### config.mk
export PLATFORM = asap7
export DESIGN_NAME = puf_chal_seq
export DESIGN_NICKNAME = d
export VERILOG_FILES = /design/src/rtl/puf_chal_seq.sv
export SDC_FILE = /design/constraint.sdc
export NUM_CORES = 1
export LEC_CHECK = 0
export BUFFER_PORTS_ARGS = -buffer_cell BUFx3_ASAP7_75t_R
export CAP_MARGIN = 10
export CORE_MARGIN = 3
export CORE_UTILIZATION = 60
export CORNER = BC
export CTS_BUF_LIST = BUFx4_ASAP7_75t_R BUFx8_ASAP7_75t_R
export CTS_CLUSTER_DIAMETER = 8
export CTS_CLUSTER_SIZE = 24
export DETAILED_ROUTE_END_ITERATION = 6
export PLACE_DENSITY = 0.95
export SLEW_MARGIN = 20
export SYNTH_ARGS = -nofsm -noshare
export SYNTH_HDL_FRONTEND = slang
export SYNTH_SLANG_ARGS = --single-unit
### constraint.sdc
# times in ps, capacitances in fF
create_clock -name clk -period 785 [get_ports clk]
set_clock_uncertainty 10 [all_clocks]
set_input_delay 157 -clock clk [delete_from_list [all_inputs] [get_ports clk]]
set_output_delay 157 -clock clk [all_outputs]
set_load 2 [all_outputs]
### src/rtl/puf_chal_seq.sv
// puf_chal_seq: challenge sequencer for the arbiter PUF. Steps the
// challenge LFSR, lets the challenge settle, fires the race, samples
// the arbiter and hands {challenge, response} pairs downstream.
//
// Ports:
//   clk, rst          - rising-edge clock, synchronous active-high reset
//   start, num_chal   - begin a run of num_chal CRPs (sampled in IDLE)
//   abort             - cancel the run in progress, no done pulse
//   lfsr_en           - one-cycle LFSR step strobe
//   lfsr_state        - current LFSR challenge
//   race_launch       - one-cycle race start pulse to the PUF core
//   puf_resp          - arbiter output
//   out_valid/ready   - CRP handshake
//   out_chal/resp/idx - CRP payload and 0-based index
//   busy, done        - run status, done pulses once at end of run
//
// Build option: define PUF_MAJORITY_VOTE_EN to race each challenge
// three times and report the majority response.

module puf_chal_seq #(
    parameter int W         = 64,
    parameter int SETTLE    = 4,
    parameter int RESP_WAIT = 8,
    parameter int CNT_W     = 16
) (
    input  logic             clk,
    input  logic             rst,
    input  logic             start,
    input  logic             abort,
    input  logic [CNT_W-1:0] num_chal,
    output logic             lfsr_en,
    input  logic [W-1:0]     lfsr_state,
    output logic             race_launch,
    input  logic             puf_resp,
    output logic             out_valid,
    input  logic             out_ready,
    output logic [W-1:0]     out_chal,
    output logic             out_resp,
    output logic [CNT_W-1:0] out_idx,
    output logic             busy,
    output logic             done
);

    localparam int TW = 16;
    localparam logic [TW-1:0]    T_ONE       = 1;
    localparam logic [CNT_W-1:0] C_ONE       = 1;
    localparam logic [TW-1:0]    SETTLE_LAST = TW'(SETTLE - 1);
    localparam logic [TW-1:0]    WAIT_LAST   = TW'(RESP_WAIT - 1);

    typedef enum logic [2:0] {
        S_IDLE,
        S_STEP,
        S_SETTLE,
        S_LAUNCH,
        S_WAIT,
        S_OUT,
        S_DONE
    } state_t;

    state_t           r_state;
    state_t           w_nxt;
    logic [TW-1:0]    r_tmr;
    logic [CNT_W-1:0] r_cnt;
    logic [CNT_W-1:0] r_idx;
    logic [W-1:0]     r_chal;
    logic             r_resp;

    logic w_settle_last;
    logic w_wait_last;
    logic w_last_crp;
    logic w_abort;
    logic w_final_race;

`ifdef PUF_MAJORITY_VOTE_EN
    // r_rep counts completed races of the current challenge (0..2)
    logic [1:0] r_rep;
    logic [1:0] r_samp;
    logic       w_maj;

    assign w_final_race = (r_rep == 2'd2);
    assign w_maj = (r_samp[0] & r_samp[1]) |
                   (r_samp[0] & puf_resp) |
                   (r_samp[1] & puf_resp);
`else
    assign w_final_race = 1'b1;
`endif

    assign w_settle_last = (r_tmr == SETTLE_LAST);
    assign w_wait_last   = (r_tmr == WAIT_LAST);
    assign w_last_crp    = (r_idx == r_cnt - C_ONE);
    assign w_abort       = abort && (r_state != S_IDLE);

    always_ff @(posedge clk) begin
        if (rst) begin
            r_state <= S_IDLE;
        end else begin
            r_state <= w_nxt;
        end
    end

    always_comb begin
        w_nxt       = r_state;
        lfsr_en     = 1'b0;
        race_launch = 1'b0;
        out_valid   = 1'b0;
        done        = 1'b0;
        busy        = (r_state != S_IDLE);
        unique case (r_state)
            S_IDLE: begin
                if (start) begin
                    w_nxt = (num_chal != '0) ? S_STEP : S_DONE;
                end
            end
            S_STEP: begin
                lfsr_en = 1'b1;
                w_nxt   = S_SETTLE;
            end
            S_SETTLE: begin
                if (w_settle_last) begin
                    w_nxt = S_LAUNCH;
                end
            end
            S_LAUNCH: begin
                race_launch = 1'b1;
                w_nxt       = S_WAIT;
            end
            S_WAIT: begin
                if (w_wait_last) begin
                    w_nxt = w_final_race ? S_OUT : S_LAUNCH;
                end
            end
            S_OUT: begin
                out_valid = 1'b1;
                if (out_ready) begin
                    w_nxt = w_last_crp ? S_DONE : S_STEP;
                end
            end
            S_DONE: begin
                done  = 1'b1;
                w_nxt = S_IDLE;
            end
            default: begin
                w_nxt = S_IDLE;
            end
        endcase
        // abort overrides everything, including an OUT handshake
        if (w_abort) begin
            w_nxt = S_IDLE;
        end
    end

    always_ff @(posedge clk) begin
        if (rst) begin
            r_tmr  <= '0;
            r_cnt  <= '0;
            r_idx  <= '0;
            r_chal <= '0;
            r_resp <= 1'b0;
`ifdef PUF_MAJORITY_VOTE_EN
            r_rep  <= '0;
            r_samp <= '0;
`endif
        end else begin
            // timer restarts on every state change
            r_tmr <= (w_nxt != r_state) ? '0 : r_tmr + T_ONE;
            if (w_abort) begin
                r_idx  <= '0;
                r_chal <= '0;
                r_resp <= 1'b0;
            end else begin
                unique case (r_state)
                    S_IDLE: begin
                        if (start) begin
                            r_cnt <= num_chal;
                            r_idx <= '0;
                        end
                    end
                    S_STEP: begin
`ifdef PUF_MAJORITY_VOTE_EN
                        r_rep <= '0;
`endif
                    end
                    S_LAUNCH: begin
                        r_chal <= lfsr_state;
                    end
                    S_WAIT: begin
                        if (w_wait_last) begin
`ifdef PUF_MAJORITY_VOTE_EN
                            r_samp[r_rep[0]] <= puf_resp;
                            r_rep            <= r_rep + 2'd1;
                            if (w_final_race) begin
                                r_resp <= w_maj;
                            end
`else
                            r_resp <= puf_resp;
`endif
                        end
                    end
                    S_OUT: begin
                        if (out_ready && !w_last_crp) begin
                            r_idx <= r_idx + C_ONE;
                        end
                    end
                    default: begin
                    end
                endcase
            end
        end
    end

    assign out_chal = r_chal;
    assign out_resp = r_resp;
    assign out_idx  = r_idx;

endmodule

==> results_tabular.tex, run 1 <==
\begin{tabular}{lr}
\hline
Metric & Value \\
\hline
\multicolumn{2}{l}{\textbf{Setup path}} \\
Category of the critical setup timing path & reg -> out \\
Worst reg2reg endpoint & out\_idx[14] \\
Worst EP required & 618 ps \\
Arrival time of data at the critical path endpoint & 277 ps \\
Number of cells on the worst reg-to-reg path & 8 \\
Reg-to-reg critical path startpoint & r\_cnt[2] \\
Critical path capture point type & primary output \\
Largest driver fanout on the critical path & 65 \\
Reg-to-reg setup timing slack & 447 ps \\
Sort of element at the start of the critical path & flop \\
\multicolumn{2}{l}{\textbf{Hold path}} \\
Worst Hold Path EP & out\_resp \\
Worst Hold Class & reg -> reg \\
Hold Path Depth & 2 \\
Worst min-delay path startpoint & out\_resp \\
\multicolumn{2}{l}{\textbf{Synth}} \\
Post-synthesis simple-gate area fraction & 0.266 \\
Dominant cell by count in the synthesized netlist & DFFHQNx1 \\
Cell count after synthesis & 661 \\
Flop and latch count out of synthesis & 116 \\
Most used DFF post-synth & DFFHQNx1 \\
Portion of synthesized cell area occupied by the leading cell type & 0.397 \\
Mapped Area & 85.2 um\^{}2 \\
Post-synth net total & 747 \\
Seq/Total Area, Yosys & 0.397 \\
Synthesized-area fraction occupied by ao, oa, aoi and oai cells & 0.208 \\
Ys Warns & 1 \\
Async S/R FF share, synth & 0 \\
Post-synthesis share of cell area spent on full adders, half adders and majority gates & 0 \\
Dominant combinational cell family by area after synthesis & simple AND/OR/NAND/NOR gates \\
Post-synthesis cell type count & 36 \\
XOR/XNOR Fraction of Synth Area & 0.0435 \\
Average instance area after synthesis & 0.129 um\^{}2 \\
Dominant cell type by area after synthesis & DFFHQNx1 \\
Largest cells by area after synthesis & DFFHQNx1 (40\%), OA211x2 (11\%), OR2x2 (7.6\%) \\
Most common library cells after synthesis & DFFHQNx1 (116), INVx1 (94), OA211x2 (84) \\
\multicolumn{2}{l}{\textbf{Power}} \\
Static leakage & 74.5 nW \\
Power density over the cells & 5360 nW/um\^{}2 \\
Largest vdd supply drop & 2.35 mV \\
\multicolumn{2}{l}{\textbf{Clocking}} \\
Worst-case clock buffer depth & 2 \\
Number of CTS-inserted buffers & 17 \\
H-tree Lvls & 4 \\
TritonCTS sink count & 116 \\
Count of hold buffers inserted by post-cts repair & 0 \\
Clock tree from TritonCTS & done \\
CTS-repair resized insts & 0 \\
Root buffer cell & BUFx4 \\
Clock slew seen by the registers of the worst setup and hold paths & 13 ps \\
Source-to-sink clock delay at the later pin of the worst-skew pair & 58 ps \\
Post-CTS setup repair buffer count & 0 \\
\multicolumn{2}{l}{\textbf{Timing}} \\
Final critical-path setup slack & 341 ps \\
Slew @ Worst Pin & 178 ps \\
Time the final worst path needs with I/O delays and setup & 444 ps \\
Total negative slack & 0 ps \\
Upper clock frequency limit & 2.25 GHz \\
Period utilisation layout & 0.565 \\
Worst max-slew margin expressed relative to the limit & 0.443 \\
Setup repair after global routing missed its margin & no \\
Count of final max-slew check failures & 0 \\
Hold Violations, Final & 0 \\
Final number of setup-violating endpoints & 0 \\
\multicolumn{2}{l}{\textbf{Final layout}} \\
Antenna cells & 0 \\
Area grow syn2layout & 22.0\% \\
Share of layout cells above drive strength 1 & 0.528 \\
Post-route design area & 104 um\^{}2 \\
Nets & 899 \\
Post-route core utilization & 0.754 \\
Fill cell count & 581 \\
\multicolumn{2}{l}{\textbf{Drt}} \\
Number of routed nets with antenna violations & 0 \\
Number of search-and-repair iterations in the first detailed-routing pass & 6 \\
Detail-routed via count per cell & 7.44 \\
Drt first-iter violations & 173 \\
Routed WL per cell & 2.50 um \\
Total Wirelength & 2280 um \\
DRC viols & 0 \\
Via total after detailed routing & 6781 \\
\multicolumn{2}{l}{\textbf{Global routing}} \\
Pin count of the biggest net entering global routing & 79 \\
Global Route Usage Sum & 0.0826 \\
Vias in the first global route & 6149 \\
GR Overflow Total & 0 \\
First-pass GRT wire length & 3380 um \\
\multicolumn{2}{l}{\textbf{Floorplan}} \\
Total die area & 321 um\^{}2 \\
Die Wd & 17.9 um \\
Number of ports placed on the die boundary & 172 \\
Core ar. & 138 um\^{}2 \\
Die Y-Extent & 17.9 um \\
Initial Util & 0.618 \\
Floorplan row count & 43 \\
\multicolumn{2}{l}{\textbf{Placed design}} \\
Gp weighted congestion & 0.550 \\
Setup slack after placement & 365 ps \\
IO buf count & 171 \\
Placed instance area & 99.7 um\^{}2 \\
Estimated wirelength of the detail-placed design & 1700 um \\
\multicolumn{2}{l}{\textbf{Job}} \\
Number of violations of the max-capacitance limit & 0 \\
\multicolumn{2}{l}{\textbf{Outcome}} \\
Outcome & finished, final reports clean \\
\hline
\end{tabular}
[where the power goes]
group	switching [W]	leakage [nW]	internal, W
Combinational	0.0000483	52.0	0.0000507
Sequential	0.0000100	19.1	0.000236
Clock	0.000104	3.51	0.000107
[per-stage QoR]
| step | hold slack, ps | std cells | power (W) |
|---|---|---|---|
| after floorplan | 34.4 | 661 | 0.000329 |
| after detailed placement | 36.4 | 880 | 0.000351 |
| after CTS | 36.7 | 912 | 0.000557 |
| after global routing | 37.9 | 912 | 0.000570 |
| final | 36.7 | 912 | 0.000557 |
| after global placement | 36.2 | 880 | 0.000349 |
[flip-flops by register name, summed over array words and instances, names as in the netlist]
signal,flops
r_cnt,16
r_state,3
r_tmr,16
out_idx,16
out_resp,1
out_chal,64
[final cells by class]
type / instances / area (um^2) / share of cell area
tap: 86 / 2.51 / 0.0241
multi-input combinational: 411 / 44.1 / 0.425
clock buffer: 17 / 2.90 / 0.0279
inverter: 94 / 4.11 / 0.0396
sequential: 116 / 33.8 / 0.325
clock inverter: 15 / 1.33 / 0.0128
timing repair buffer: 173 / 15.1 / 0.146
[cell usage in the layout, fill, tap and decap left out, types with 3 or more instances in the layout]
| cell | Yosys | layout |
|---|---|---|
| INVx1 | 94 | 94 |
| OAI21x1 | 11 | 11 |
| BUFx3 | 2 | 173 |
| OA21x2 | 23 | 23 |
| INVx4 | 0 | 3 |
| DFFHQNx1 | 116 | 116 |
| AND4x2 | 5 | 5 |
| AO21x1 | 16 | 16 |
| XOR2x2 | 11 | 11 |
| AO32x1 | 3 | 3 |
| OA211x2 | 84 | 84 |
| AND5x2 | 6 | 6 |
| INVx5 | 0 | 5 |
| AND5x1 | 9 | 9 |
| AOI21x1 | 9 | 9 |
| AOI22x1 | 3 | 3 |
| OR2x2 | 74 | 74 |
| AND3x1 | 31 | 31 |
| INVx2 | 0 | 3 |
| AND2x2 | 15 | 15 |
| OR5x1 | 5 | 5 |
| AND4x1 | 8 | 8 |
| XNOR2x2 | 11 | 11 |
| NAND2x1 | 24 | 24 |
| OR4x1 | 6 | 6 |
| OR3x1 | 28 | 28 |
| BUFx8 | 0 | 16 |
| NOR2x1 | 17 | 17 |
[worst max path at each step]
stage,startpoint,depth (start not counted),slack (ps),to
finish,r_state[2],5,341,race_launch
global route,r_state[2],5,335,race_launch
CTS,r_state[2],5,343,race_launch
detailed placement,num_chal[11],9,365,r_tmr[9]
global placement,num_chal[11],9,372,r_tmr[9]
floorplan,num_chal[11],9,387,r_tmr[4]
[critical path, stage by stage, from the launching register on]
cell,delay [ps]
DFFHQNx1,65
INVx1,34
OR3x1,25
BUFx3,25
INVx1,25
BUFx3,19
[per-layer routing]
layer | global-route usage | wire (um) | vias up
M7 | 0 | 0 | -
M6 | 0 | 0 | 0
M5 | 0.0360 | 145 | 0
M4 | 0.0529 | 365 | 100
M3 | 0.145 | 965 | 585
M2 | 0.174 | 807 | 3514
M1 | - | - | 2582
[logic make-up (layout without fill, tap and decap cells)]
logic type	count (synthesis)	after routing
AND/OR/NAND/NOR	233	233
XOR/XNOR	23	23
AO/OA/AOI/OAI	155	155
buffers and inverters	134	299
flip-flops	116	116
No activity file was read; power rests on OpenSTA's default activity.
==> inputs of run 2 (changes only) <==
- CORE_UTILIZATION: 60 -> 50
- PLACE_DENSITY: 0.95 -> 0.88
- clock period: 785 -> 390 ps (I/O delays scaled with it)
==> run 2 against run 1 <==
  * Largest cell class unchanged
  * Sequential power increased by 100%
  * Critical path depth grew 3
  * Largest power group unchanged
  * Die area is 13% higher
  * Worst setup slack got worse by 280 ps
  * Sequential share of layout area down 0.39 points
  * Wire length down 4.6%
  * Final cell count increased by 1.2%
==> results_tabular.tex, run 2 (synthesis gave the netlist of run 1 again) <==
\begin{tabular}{lr}
\hline
Metric & Value \\
\hline
\multicolumn{2}{l}{\textbf{Outcome}} \\
Outcome & finished, final reports clean \\
\multicolumn{2}{l}{\textbf{Placed design}} \\
Estimated wirelength of the detail-placed design & 1680 um (-1.2\%) \\
IO buf count & 171 (unchanged) \\
Placed Cells incl. Taps & 891 (+1.3\%) \\
Gp weighted congestion & 0.544 (-1.2\%) \\
Setup slack after placement & 53.9 ps (-311 ps) \\
\multicolumn{2}{l}{\textbf{Timing}} \\
Period utilisation layout & 0.855 \\
Total negative slack & 0 ps (unchanged) \\
Final number of setup-violating endpoints & 0 (unchanged) \\
Setup repair after global routing missed its margin & no \\
Final critical-path setup slack & 56.7 ps (-285 ps) \\
Count of final max-slew check failures & 0 (unchanged) \\
Hold Violations, Final & 0 (unchanged) \\
Upper clock frequency limit & 3.00 GHz \\
Time the final worst path needs with I/O delays and setup & 333 ps \\
Slew @ Worst Pin & 146 ps (-32.3 ps) \\
Worst max-slew margin expressed relative to the limit & 0.544 (+0.101) \\
\multicolumn{2}{l}{\textbf{Drt}} \\
DRC viols & 0 (unchanged) \\
Number of routed nets with antenna violations & 0 (unchanged) \\
Routed WL per cell & 2.36 um (-5.7\%) \\
Drt first-iter violations & 190 (+9.8\%) \\
Number of search-and-repair iterations in the first detailed-routing pass & 4 (-2) \\
Detail-routed via count per cell & 7.25 (-2.5\%) \\
Via total after detailed routing & 6694 (-1.3\%) \\
Total Wirelength & 2180 um (-4.6\%) \\
\multicolumn{2}{l}{\textbf{Setup path}} \\
Reg-to-reg setup timing slack & 57 ps (-390 ps) \\
Category of the critical setup timing path & reg -> reg \\
Sort of element at the start of the critical path & flop \\
Critical path capture point type & flop \\
Arrival time of data at the critical path endpoint & 376 ps (+99 ps) \\
Largest driver fanout on the critical path & 16 (-75\%) \\
Worst EP required & 433 ps (-185 ps) \\
Number of cells on the worst reg-to-reg path & 8 (unchanged) \\
\multicolumn{2}{l}{\textbf{Clocking}} \\
CTS-repair resized insts & 0 (unchanged) \\
H-tree Lvls & 4 (unchanged) \\
Clock slew seen by the registers of the worst setup and hold paths & 14 ps (about the same) \\
Worst-case clock buffer depth & 2 (unchanged) \\
Source-to-sink clock delay at the later pin of the worst-skew pair & 59 ps (about the same) \\
Count of hold buffers inserted by post-cts repair & 0 (unchanged) \\
Post-CTS setup repair buffer count & 0 (unchanged) \\
Root buffer cell & BUFx4 \\
Number of CTS-inserted buffers & 17 (unchanged) \\
Clock tree from TritonCTS & done \\
TritonCTS sink count & 116 (unchanged) \\
\multicolumn{2}{l}{\textbf{Final layout}} \\
Nets & 902 (+0.33\%) \\
Flip-flop count of the largest register after layout & 64 (unchanged) \\
Area grow syn2layout & 23.5\% \\
Post-route core utilization & 0.637 (-0.117) \\
Commonest cells after routing, fill and taps aside & BUFx3 (176), DFFHQNx1 (116), INVx1 (94) \\
Antenna cells & 0 (unchanged) \\
Filler-free cell count of the finished design & 923 (+1.2\%) \\
Most frequent standard cell in the layout excluding fill and tap cells & BUFx3 \\
Share of layout cells above drive strength 1 & 0.530 (+0.00171) \\
\multicolumn{2}{l}{\textbf{Floorplan}} \\
Die Y-Extent & 19.1 um (+6.4\%) \\
Number of ports placed on the die boundary & 172 (unchanged) \\
Die Wd & 19.1 um (+6.4\%) \\
Core ar. & 165 um\^{}2 (+20\%) \\
Initial Util & 0.516 (-0.102) \\
Total die area & 363 um\^{}2 (+13\%) \\
Floorplan row count & 47 (+9.3\%) \\
\multicolumn{2}{l}{\textbf{Global routing}} \\
Busiest layer in global routing & M2 \\
Global Route Usage Sum & 0.0704 (-0.0123) \\
M4 Track Usage GR & 0.0457 (-0.00720) \\
GR Overflow Total & 0 (unchanged) \\
Pin count of the biggest net entering global routing & 66 (-16\%) \\
Vias in the first global route & 5862 (-4.7\%) \\
M2 layer usage reported by global route & 0.160 (-0.0138) \\
First-pass GRT wire length & 3250 um (-3.9\%) \\
Fraction of M3 tracks used by global routing & 0.116 (-0.0290) \\
\multicolumn{2}{l}{\textbf{Power}} \\
Largest vdd supply drop & 3.66 mV (+56\%) \\
Power density over the cells & 10900 nW/um\^{}2 (+100\%) \\
Post-route total power & 0.00115 W (+110\%) \\
Static leakage & 75.1 nW (+0.75\%) \\
\multicolumn{2}{l}{\textbf{Job}} \\
Number of violations of the max-capacitance limit & 0 (unchanged) \\
\multicolumn{2}{l}{\textbf{Hold path}} \\
Hold Path Depth & 2 (unchanged) \\
Worst Hold Class & in -> reg \\
\hline
\end{tabular}
## run 2: cell types whose count changed in the layout (fill, tap and decap cells not counted), sizes merged
cell     change
CKINVDC      +2
INV          -5
BUF          +6
## run 2: area by class of cell
cell class | count | area, um^2
Fill cell | 793 | 59.9
Multi-Input combinational cell | 411 | 44.1
Sequential cell | 116 | 33.8
Timing Repair Buffer | 176 | 15.4
Inverter | 94 | 4.11
Clock buffer | 20 | 3.43
Tap cell | 94 | 2.74
Clock inverter | 12 | 1.57
## run 2: critical path, cell delays in order (launching register included)
cell,delay (ps)
DFFHQNx1,52
AND5x2,36
AND3x1,41
AND4x1,30
NOR2x1,10
OR5x2,40
OA21x2,34
OA21x2,41
AND5x2,29
## run 2: metrics by stage
| stage | hold slack, ps | instance area (um^2) |
|---|---|---|
| after detailed placement | 36.6 | 100 |
| after global placement | 35.8 | 100 |
| after CTS | 27.4 | 105 |
| after global routing | 25.0 | 105 |
| after floorplan | 34.4 | 85.2 |
| final | 28.6 | 105 |
## run 2: final timing paths
| path | from | end |
|---|---|---|
| setup reg to reg | r_cnt[2] | r_tmr[8] |
| hold / removal | num_chal[9] | r_cnt[9] |
| hold reg to reg | out_resp | out_resp |
| setup / recovery | r_cnt[2] | r_tmr[8] |
## run 2: per-layer routing
metal	up-vias	wire length [um]	part of all wire
M7	-	0	0
M6	0	0	0
M5	0	123	0.056
M4	92	337	0.15
M3	492	868	0.40
M2	3522	848	0.39
M1	2588	-	-
## run 2: power by group
part | switching, W | internal [W] | leakage [nW] | total, W
sequential | 0.0000197 | 0.000476 | 19.1 | 0.000495
clock | 0.000208 | 0.000248 | 3.87 | 0.000457
combinational | 0.0000964 | 0.000103 | 52.2 | 0.000199
total | 0.000324 | 0.000827 | 75.1 | 0.00115
==> inputs of run 3 (changes only) <==
- ABC_AREA: not set -> 1
- CTS_BUF_LIST: BUFx4_ASAP7_75t_R BUFx8_ASAP7_75t_R -> not set
- PLACE_DENSITY: 0.88 -> 0.87
==> run 3 against run 2 <==
  * Synthesized cell count grew 21%
  * Worst hold slack worse by 4.3 ps
  * Clock-buffer cell count decreased by 3
  * Clock power up 14%
  * Register-to-register slack got worse by 21 ps
  * Final cell count up 16%
  * Non-clock buffer count up 4
  * Critical endpoint is now r_tmr[12]
==> results_tabular.tex, run 3 <==
\begin{tabular}{lr}
\hline
Metric & Value \\
\hline
\multicolumn{2}{l}{\textbf{Synth}} \\
Post-synth net total & 884 (+18\%) \\
Dominant cell by count in the synthesized netlist & INVx1 \\
Portion of synthesized cell area occupied by the leading cell type & 0.353 (-0.0444) \\
Ys Warns & 1 (unchanged) \\
Most used DFF post-synth & DFFHQNx1 \\
Mapped Area & 95.9 um\^{}2 (+13\%) \\
Cell count after synthesis & 798 (+21\%) \\
Average instance area after synthesis & 0.120 um\^{}2 (-6.7\%) \\
Dominant cell type by area after synthesis & DFFHQNx1 \\
Most common library cells after synthesis & INVx1 (138), DFFHQNx1 (116), NOR2x1 (108) \\
Largest cells by area after synthesis & DFFHQNx1 (35\%), NOR2x1 (9.8\%), AND2x2 (7.6\%) \\
Flop and latch count out of synthesis & 116 (unchanged) \\
Seq/Total Area, Yosys & 0.353 (-0.0444) \\
Post-synthesis cell type count & 32 (-11\%) \\
Async S/R FF share, synth & 0 (unchanged) \\
\multicolumn{2}{l}{\textbf{Clocking}} \\
Worst-case clock buffer depth & 2 (unchanged) \\
Count of hold buffers inserted by post-cts repair & 0 (unchanged) \\
CTS-repair resized insts & 0 (unchanged) \\
Root buffer cell & BUFx4 \\
TritonCTS sink count & 116 (unchanged) \\
Number of CTS-inserted buffers & 17 (unchanged) \\
H-tree Lvls & 4 (unchanged) \\
Source-to-sink clock delay at the later pin of the worst-skew pair & 63 ps (+5 ps) \\
Clock slew seen by the registers of the worst setup and hold paths & 13 ps (about the same) \\
Post-CTS setup repair buffer count & 0 (unchanged) \\
Clock tree from TritonCTS & done \\
\multicolumn{2}{l}{\textbf{Placed design}} \\
Estimated wirelength of the detail-placed design & 1750 um (+4.1\%) \\
Gp weighted congestion & 0.554 (+2.0\%) \\
Placed instance area & 112 um\^{}2 (+12\%) \\
IO buf count & 171 (unchanged) \\
\multicolumn{2}{l}{\textbf{Timing}} \\
Upper clock frequency limit & 2.83 GHz (-5.8\%) \\
Total negative slack & 0 ps (unchanged) \\
Slew @ Worst Pin & 113 ps (-32.5 ps) \\
Count of final max-slew check failures & 0 (unchanged) \\
Period utilisation layout & 0.907 (+0.0527) \\
Setup repair after global routing missed its margin & no \\
Worst max-slew margin expressed relative to the limit & 0.646 (+0.101) \\
Hold Violations, Final & 0 (unchanged) \\
Worst hold slack across all endpoints & 24.2 ps (-4.32 ps) \\
Time the final worst path needs with I/O delays and setup & 354 ps (+20.6 ps) \\
Final number of setup-violating endpoints & 0 (unchanged) \\
\multicolumn{2}{l}{\textbf{Setup path}} \\
Cell Chain, Critical Path & NAND2x2, NOR2x2, NAND2x2, NOR2x2, NAND2x2, OAI21x1, NAND2x1, OAI21x1, NAND2x1, OAI21x1, NAND2x2, NAND2x1, AOI21x1, OAI21x1, BUFx6f, NOR3x1 \\
Delay contributed by the slowest stage of the critical path & 56 ps (+4 ps) \\
Worst EP required & 429 ps (-4 ps) \\
Arrival time of data at the critical path endpoint & 393 ps (+17 ps) \\
Count of buffer and inverter cells on the critical path & 1 (+1) \\
Category of the critical setup timing path & reg -> reg \\
Largest driver fanout on the critical path & 16 (unchanged) \\
Critical Path Source & r\_cnt[0] \\
Logic depth of the worst setup path including buffers & 16 (+8) \\
Critical path capture point type & flop \\
Worst reg2reg endpoint & r\_tmr[12] \\
Number of cells on the worst reg-to-reg path & 16 (+8) \\
Top Family by Delay on Critical Path & simple AND/OR/NAND/NOR gates \\
Sort of element at the start of the critical path & flop \\
Critical path's slowest cell & DFFHQNx1 \\
Reg-to-reg critical path startpoint & r\_cnt[0] \\
Capture point of the critical path & r\_tmr[12] \\
Reg-to-reg setup timing slack & 36 ps (-21 ps) \\
\multicolumn{2}{l}{\textbf{Floorplan}} \\
Total die area & 394 um\^{}2 (+8.5\%) \\
Initial Util & 0.514 (-0.00188) \\
Core ar. & 187 um\^{}2 (+13\%) \\
Number of ports placed on the die boundary & 172 (unchanged) \\
Die Y-Extent & 19.9 um (+4.2\%) \\
Die Wd & 19.9 um (+4.2\%) \\
Floorplan row count & 50 (+6.4\%) \\
\multicolumn{2}{l}{\textbf{Final layout}} \\
Most frequent standard cell in the layout excluding fill and tap cells & BUFx3 \\
Commonest cells after routing, fill and taps aside & BUFx3 (177), INVx1 (138), DFFHQNx1 (116) \\
Fill cell count & 916 (+16\%) \\
Area of combinational cells with multiple inputs & 53.0 um\^{}2 (+20\%) \\
Area grow syn2layout & 22.7\% \\
Flip-flop count of the largest register after layout & 64 (unchanged) \\
Post-route design area & 118 um\^{}2 (+12\%) \\
Nets & 1047 (+16\%) \\
Antenna cells & 0 (unchanged) \\
Share of layout cells above drive strength 1 & 0.380 (-0.150) \\
FF+latch area & 33.8 um\^{}2 (unchanged) \\
\multicolumn{2}{l}{\textbf{Drt}} \\
Routed WL per cell & 2.00 um (-15\%) \\
Detail-routed via count per cell & 6.19 (-15\%) \\
Drt first-iter violations & 132 (-31\%) \\
Total Wirelength & 2150 um (-1.5\%) \\
DRC viols & 0 (unchanged) \\
Number of routed nets with antenna violations & 0 (unchanged) \\
Number of search-and-repair iterations in the first detailed-routing pass & 4 (unchanged) \\
Via total after detailed routing & 6648 (-0.69\%) \\
\multicolumn{2}{l}{\textbf{Hold path}} \\
Worst Hold Class & in -> reg \\
Worst min-delay path startpoint & num\_chal[12] \\
Hold Path Depth & 2 (unchanged) \\
\multicolumn{2}{l}{\textbf{Global routing}} \\
Vias in the first global route & 6143 (+4.8\%) \\
GR Overflow Total & 0 (unchanged) \\
First-pass GRT wire length & 3220 um (-0.86\%) \\
Global Route Usage Sum & 0.0648 (-0.00553) \\
Pin count of the biggest net entering global routing & 74 (+12\%) \\
\multicolumn{2}{l}{\textbf{Job}} \\
Number of violations of the max-capacitance limit & 0 (unchanged) \\
\multicolumn{2}{l}{\textbf{Power}} \\
Power density over the cells & 10600 nW/um\^{}2 (-3.1\%) \\
Largest vdd supply drop & 3.56 mV (-2.7\%) \\
Static leakage & 79.6 nW (+5.9\%) \\
\multicolumn{2}{l}{\textbf{Outcome}} \\
Outcome & finished, final reports clean \\
\hline
\end{tabular}
==> run 3: cell count changes in the layout (fill, tap and decap cells not counted), sizes merged, moves of 18 or more <==
cell / delta
AO21: +64
AND2: +68
OR3: -26
OR2: -73
OA21: -18
NOR3: +23
INV: +47
NAND2: +45
NOR2: +93
OA211: -67
==> run 3: layer usage <==
layer  global-route usage  routed length [um]
M5                 0.0322                 154
M4                 0.0343                 311
M2                  0.143                 817
M6                      0                   0
M7                      0                   0
M3                  0.111                 862
==> run 3: power breakdown <==
part	internal (W)	switching, W
Combinational	0.000103	0.000138
Sequential	0.000468	0.0000166
Clock	0.000276	0.000246
Total	0.000848	0.000401
==> run 3: cells by family after synthesis <==
| group | count (synthesis) | share of synthesized area |
|---|---|---|
| xor gates and xnor gates | 32 | 0.0536 |
| and+or+nand+nor | 324 | 0.339 |
| DFF | 116 | 0.353 |
| buffers and inverters | 176 | 0.0959 |
| AOI/OAI and AO/OA | 150 | 0.159 |
==> run 3: through the flow <==
step                power, W  instances  worst slack (ps)  utilization
floorplan           0.000699        798              61.6            -
global placement    0.000738       1042              47.7        0.599
detailed placement  0.000740       1042              44.4        0.599
CTS                  0.00125       1074              43.2        0.631
global route         0.00128       1074              23.3        0.631
finish               0.00125       1074              36.1        0.631
==> run 3: worst register-to-register path, delay by kind of cell, from the launching register on <==
family	cells	stage delay, ps
compound gates	5	67
buf+inv	1	29
flops	1	56
simple gates	10	178
==> run 3: worst min-delay path by stage <==
stage,end,slack [ps]
CTS,r_cnt[2],23
global placement,r_tmr[0],43
finish,r_cnt[12],24
floorplan,r_tmr[0],41
global route,r_cnt[2],20
detailed placement,r_tmr[0],45
==> run 3: cell type report <==
class                           count  area share
Clock inverter                     15      0.0217
Inverter                          140      0.0523
Multi-Input combinational cell    506       0.450
Sequential cell                   116       0.287
Tap cell                          100      0.0248
Clock buffer                       17      0.0286
Timing Repair Buffer              180       0.135
